`src/rtl/key_debounce.sv`:
```
// Push-button debouncer: synchronises a bouncing pin, filters it for DEB_CYCLES clocks and
// reports press/release events plus the settled key level.
module key_debounce #(
    parameter int unsigned DEB_CYCLES     = 4000,
    parameter int unsigned SYNC_STAGES    = 2,
    parameter bit          KEY_ACTIVE_LOW = 1'b1
) (
    input  logic clk,
    input  logic rst,
    input  logic key_in,
    output logic flag,
    output logic stable,
    output logic key_release,
    output logic key_level
);

    localparam int unsigned CntW = (DEB_CYCLES > 1) ? $clog2(DEB_CYCLES) : 1;
    localparam logic [CntW-1:0] CntMax = CntW'(DEB_CYCLES - 1);

    typedef enum logic [1:0] {
        StIdle,
        StFiltDn,
        StHeld,
        StFiltUp
    } state_e;

    state_e                 state_q;
    logic [CntW-1:0]        cnt_q;
    logic [SYNC_STAGES-1:0] sync_q;
    logic                   pressed;

    // Synchroniser resets to the released pin level so reset never looks like a press.
    always_ff @(posedge clk) begin
        if (rst) begin
            sync_q <= {SYNC_STAGES{KEY_ACTIVE_LOW}};
        end else begin
            sync_q <= {sync_q[SYNC_STAGES-2:0], key_in};
        end
    end

    assign pressed = sync_q[SYNC_STAGES-1] ^ KEY_ACTIVE_LOW;

    always_ff @(posedge clk) begin
        if (rst) begin
            state_q     <= StIdle;
            cnt_q       <= '0;
            flag        <= 1'b0;
            stable      <= 1'b0;
            key_release <= 1'b0;
            key_level   <= 1'b0;
        end else begin
            stable      <= 1'b0;
            key_release <= 1'b0;
            unique case (state_q)
                StIdle: begin
                    if (pressed) begin
                        state_q <= StFiltDn;
                        cnt_q   <= '0;
                        flag    <= 1'b1;
                    end
                end
                StFiltDn: begin
                    if (!pressed) begin
                        state_q <= StIdle;
                        cnt_q   <= '0;
                        flag    <= 1'b0;
                    end else if (cnt_q == CntMax) begin
                        state_q   <= StHeld;
                        cnt_q     <= '0;
                        flag      <= 1'b0;
                        stable    <= 1'b1;
                        key_level <= 1'b1;
                    end else begin
                        cnt_q <= cnt_q + CntW'(1);
                    end
                end
                StHeld: begin
                    if (!pressed) begin
                        state_q <= StFiltUp;
                        cnt_q   <= '0;
                        flag    <= 1'b1;
                    end
                end
                StFiltUp: begin
                    // A bounce back to pressed returns to HELD silently.
                    if (pressed) begin
                        state_q <= StHeld;
                        cnt_q   <= '0;
                        flag    <= 1'b0;
                    end else if (cnt_q == CntMax) begin
                        state_q     <= StIdle;
                        cnt_q       <= '0;
                        flag        <= 1'b0;
                        key_release <= 1'b1;
                        key_level   <= 1'b0;
                    end else begin
                        cnt_q <= cnt_q + CntW'(1);
                    end
                end
                default: begin
                    state_q   <= StIdle;
                    cnt_q     <= '0;
                    flag      <= 1'b0;
                    key_level <= 1'b0;
                end
            endcase
        end
    end

endmodule

```
`config.mk`:
```
export PLATFORM = ihp-sg13g2
export DESIGN_NAME = key_debounce
export DESIGN_NICKNAME = d
export VERILOG_FILES = /design/src/rtl/key_debounce.sv
export SDC_FILE = /design/constraint.sdc
export NUM_CORES = 1
export LEC_CHECK = 0
export BUFFER_PORTS_ARGS = -buffer_cell sg13g2_buf_2
export CAP_MARGIN = 20
export CORE_AREA = 17 17 80 83
export DETAILED_ROUTE_END_ITERATION = 8
export DIE_AREA = 0 0 97 100
export PLACE_DENSITY = 0.76
export SETUP_SLACK_MARGIN = 0.15
export SYNTH_ARGS = -nofsm -noshare
export SYNTH_HDL_FRONTEND = slang
export SYNTH_SLANG_ARGS = --single-unit
```
`constraint.sdc`:
```
create_clock -name clk -period 1.6 [get_ports clk]
set_input_delay 0.08 -clock clk [delete_from_list [all_inputs] [get_ports clk]]
set_output_delay 0.08 -clock clk [all_outputs]
set_load 0.01 [all_outputs]
```
# [Yosys cells after proc, flatten, opt, wreduce, memory -nomap -nowiden]
# Cells that the tools add are included.
[word_totals] register_bits=20 elab_cells=55 out_inout_bits=4
[op_classes] eq_ne=12 n_bitwise=3 add_sub_neg=1 muxes=25 n_reduce_logical=7
[op_table] op="12-bit two-way mux" n=5
[op_table] op="12-bit one-hot mux with 4 select lines" n=1
[op_table] op="12-bit by 1-bit adder with 12-bit output (second input constant)" n=1
[op_table] op="12-bit equality test (second input constant)" n=1
[op_table] op="2-bit two-way mux" n=6
[op_table] op="2-bit inequality test (second input constant)" n=6
[op_table] op="1-bit two-way mux" n=10
[op_table] op="2-bit one-hot mux with 4 select lines" n=1
[op_table] op="3-bit inequality test (second input constant)" n=2
[op_table] op="3-bit OR reduction" n=2
[op_table] op="5-bit AND reduction" n=1
[op_table] op="2-bit equality test (second input constant)" n=2
[op_table] op="1-bit one-hot mux with 4 select lines" n=1
[op_table] op="4-bit AND reduction" n=1
[op_table] op="1-bit NOT" n=3
[op_table] op="2-bit by 1-bit equality test with 1-bit output (second input constant)" n=1
[op_table] op="2-bit logical NOT" n=1
[op_table] op="1-bit one-hot mux with 2 select lines" n=1
[op_table] op="2-bit AND reduction" n=1
[op_table] op="2-bit nonzero test" n=1

# [Longest topological paths before layout]
[depth] depth_word=4 ltp_mapped=6 depth_no_buf=5

# [Least setup slack after synthesis]
# OpenSTA, ideal clock, no wires.
[synth_path] path_type="flip-flop to flip-flop" start="register cnt_q[0]" end="register cnt_q[10]" setup_slack_ns=0.568 n_path_buf=1 synth_period_minus_slack_ns=1.032 t_arrival_ns=0.911 required_ns=1.479 setup_time_ns=0.121 stages_incl_launch_ff=7 path_cell_list="dfrbpq_1 and4_2 nand3_1 buf_4 nor4_1 xnor2_1 nor2_1"
[synth_between] elab_chain_cells=4 elab_cells_between_ends=6 cone_classes="add/sub (1); eq/ne (1); mux (4)"
[synth_lines] item="start, declared" line="28" text="logic [CntW-1:0] cnt_q;"
[synth_lines] item="start signal, assigned" line="74" text="cnt_q <= cnt_q + CntW'(1);"
[synth_lines] item="start signal, assigned" line="97" text="cnt_q <= cnt_q + CntW'(1);"
[synth_lines] item="12-bit by 1-bit adder with 12-bit output or 12-bit equality test (tied branches)"
[synth_lines] item="12-bit two-way mux *" line="67, 90"
[synth_lines] item="12-bit two-way mux (on tied branches)" line="86, 63"
[synth_lines] item="12-bit one-hot mux with 4 select lines *" line="54" text="unique case (state_q)"
# Every way passes the cells marked *; elsewhere a longest branch is shown, timed or not.
# A chain may end at the register's enable or synchronous reset.

# [Worst setup path in the final report]
[layout_path] start="register cnt_q[0]" end="register cnt_q[11]"
# The elaborated chain is that of the path after synthesis.

==> flow_metrics.env <==
export IMPL_status="finished, final reports clean"
export IMPL_clkLatencyLatePin_ps=200
export IMPL_synth_seq_cells=20
export IMPL_use_metal2_pct=12.1
export IMPL_cts_hold_fix_buffers=0
export IMPL_crit_required_ps=1680
export IMPL_min_path_type="in -> reg"
export IMPL_clock_fmax_ghz=0.808
export IMPL_die_h_um=100
export IMPL_yosys_warnings=1
export IMPL_synth_seq_area_share_pct=53.4
export IMPL_crit_arrival_ps=1310
export IMPL_holdCritStartpoint="key_in"
export IMPL_wirelength_um=2460
export IMPL_first_pass_iters=4
export IMPL_area_growth_syn_to_layout_pct=12.2
export IMPL_ant_nets=0
export IMPL_cts_setup_buffers=0
export IMPL_diodes=0
export IMPL_grt_use_metal3_pct=6.34
export IMPL_drive_gt1_share_pct=9.42
export IMPL_dp_hpwl_um=1860
export IMPL_yosys_area_top_type="dfrbpq_1"
export IMPL_post_cts_resized=0
export IMPL_fp_row_count=16
export IMPL_start_kind="flop"
export IMPL_min_period_over_period_pct=77.4
export IMPL_worstSetupPathType="reg -> reg"
export IMPL_drt_iter0_markers=100
export IMPL_power_leakage_nw=113
export IMPL_start_util_pct=48.6
export IMPL_fill_cells=215
export IMPL_slew_headroom_pct=89.9
export IMPL_routed_via_density=5.49
export IMPL_core_mm2=0.00377
export IMPL_gp_congestion=0.464
export IMPL_crit_path_max_incr_delay_ps=240
export IMPL_drv_fanout=0
export IMPL_r2r_end="cnt_q[11]"
export IMPL_synth_ff_type="dfrbpq_1"
export IMPL_path_delay_family="simple AND/OR/NAND/NOR gates"
export IMPL_critPathSlowestCell="dfrbpq_1"
export IMPL_critPathMaxFanout=7
export IMPL_utilization_pct=54.5
export IMPL_tns_ps=0
export IMPL_nNetsFinal=143
export IMPL_rsz0062_at_grt="no"
export IMPL_grt_max_degree=9
export IMPL_fin_crit_ps=1240
export IMPL_r2r_slack_ps=360
export IMPL_rr_worst_depth=5
export IMPL_gr_total_overflow=0
export IMPL_grt_pass1_wl_um=4500
export IMPL_tightest_slew_ps=253
export IMPL_grt_busiest_layer="Metal2"
export IMPL_cp_end_kind="flop"
export IMPL_synth_area_per_cell_um2=16.8
export IMPL_setup_viol=0
export IMPL_die_x_um=97
export IMPL_drc=0
export IMPL_finalHoldViolations=0
export IMPL_crit_buf_inv=0
export IMPL_clk_pin_slew_ps=50
export IMPL_synth_cell_type_count=27
export IMPL_syn_cell_area_mm2=0.00183
export IMPL_power_per_cell_area_mw_per_mm2=423
export IMPL_root_buffer="buf_2"
export IMPL_vias=758
export IMPL_h_tree_depth=2
export IMPL_cts_made_buffers=5
export IMPL_ios=7
export IMPL_cts_buffer_depth=2
export IMPL_fin_skew_ps=10.8
export IMPL_netlist_area_leader_share_pct=53.4
export IMPL_antenna_found_initial=0
export IMPL_crit_chain="and4_2 -> nand3_1 -> nor4_1 -> xnor2_1 -> nor2_1"
export IMPL_wl_per_cell_um=17.9
export IMPL_io_buffers=6
export IMPL_cts_tree="done"
export IMPL_vdd_drop_max_v=0.00179
export IMPL_finalMaxSlewViolations=0
export IMPL_clock_sinks=20
export IMPL_nWellTaps=0
export IMPL_drv_cap=0
export IMPL_grt_pass1_vias=790
export IMPL_syn_inst=109
export IMPL_min_to="sync_q[0]"
export IMPL_netlist_top_cells_area="dfrbpq_1 53%, xnor2_1 6.3%, nor2_1 5.1%"
export IMPL_grt_usage_pct=4.39
export IMPL_rr_startpoint="cnt_q[0]"
export IMPL_min_path_cells=2
export IMPL_dieArea_mm2=0.00970
export IMPL_use_metal4_pct=0
-- sequential cells by signal, summed over array words and instances, names as in the netlist --
register	flops
key_release	1
cnt_q	12
flag	1
stable	1
sync_q	2
key_level	1
state_q	2
-- through the flow --
| stage | setup slack, ps | instance area, um2 | std cells | total power [W] | hold WS (ps) |
|---|---|---|---|---|---|
| 2_1_floorplan | 568 | 1970 | 128 | 0.000708 | 185 |
| 3_3_place_gp | 428 | 2010 | 133 | 0.000717 | 248 |
| 3_5_place_dp | 392 | 2010 | 133 | 0.000717 | 246 |
| 4_1_cts | 373 | 2060 | 138 | 0.000874 | 43.9 |
| 5_1_grt | 235 | 2060 | 138 | 0.000902 | 26.7 |
| 6_report | 362 | 2060 | 138 | 0.000869 | 51.9 |
-- synth_stat cells (2+ instances only) --
cell / number
a21oi_1: 5
a22oi_1: 3
and2_1: 2
dfrbpq_1: 20
inv_1: 6
nand2_1: 8
nand3_1: 4
nor2_1: 13
nor2b_1: 3
nor3_1: 3
nor4_1: 8
o21ai_1: 8
or2_1: 4
xnor2_1: 8
xor2_1: 2
-- how the worst max path moves through the flow --
| stage | from | slack (ps) | end | depth (start not counted) |
|---|---|---|---|---|
| finish | cnt_q[0] | 360 | cnt_q[11] | 5 |
| global placement | cnt_q[0] | 430 | cnt_q[11] | 5 |
| global route | cnt_q[0] | 230 | cnt_q[9] | 5 |
| detailed placement | cnt_q[0] | 390 | cnt_q[11] | 5 |
| floorplan | cnt_q[0] | 570 | cnt_q[10] | 6 |
| CTS | cnt_q[0] | 370 | cnt_q[11] | 5 |
-- per-layer routing --
layer	share of wire (%)	wire length [um]
Metal5	0	0
Metal4	1.6	39
Metal3	43	1050
Metal2	56	1370
-- cell usage in the layout, fill, tap and decap left out, drive strengths merged, types with 5 or more instances in the layout --
cell and count:
dfrbpq 20, tiehi 20, nor2 13, buf 12, nand2 9, nor4 8
xnor2 8, o21ai 8, inv 6, a21oi 5
-- power by group --
group	switching (W)	internal (W)
Sequential	0.00000339	0.000675
Clock	0.000101	0.0000621
Combinational	0.0000189	0.00000900
Total	0.000123	0.000746
-- area by class of cell --
class | instances | area [um2] | share of cell area (%)
clock buffers | 5 | 45.4 | 2.20
repair buffers | 7 | 61.7 | 3.00
multi-input cells | 80 | 793 | 38.5
flip-flops and latches | 20 | 980 | 47.6
inverters | 6 | 32.7 | 1.59
tie cells | 20 | 145 | 7.05
-- worst register-to-register path, stage delays in order, from the launching register on --
cell	delay [ps]
dfrbpq_1	240
and4_2	230
nand3_1	240
nor4_1	230
xnor2_1	140
nor2_1	50
-- logic make-up (layout without fill, tap and decap cells) --
logic type	count (synthesis)	count (layout)	synth area share, %
buf+inv	8	18	2.97
compound gates	17	17	8.90
other cells	1	20	0.396
simple gates	53	53	26.4
xor+xnor	10	10	7.91
flops	20	20	53.4
Power figures use the tool's default switching activity.
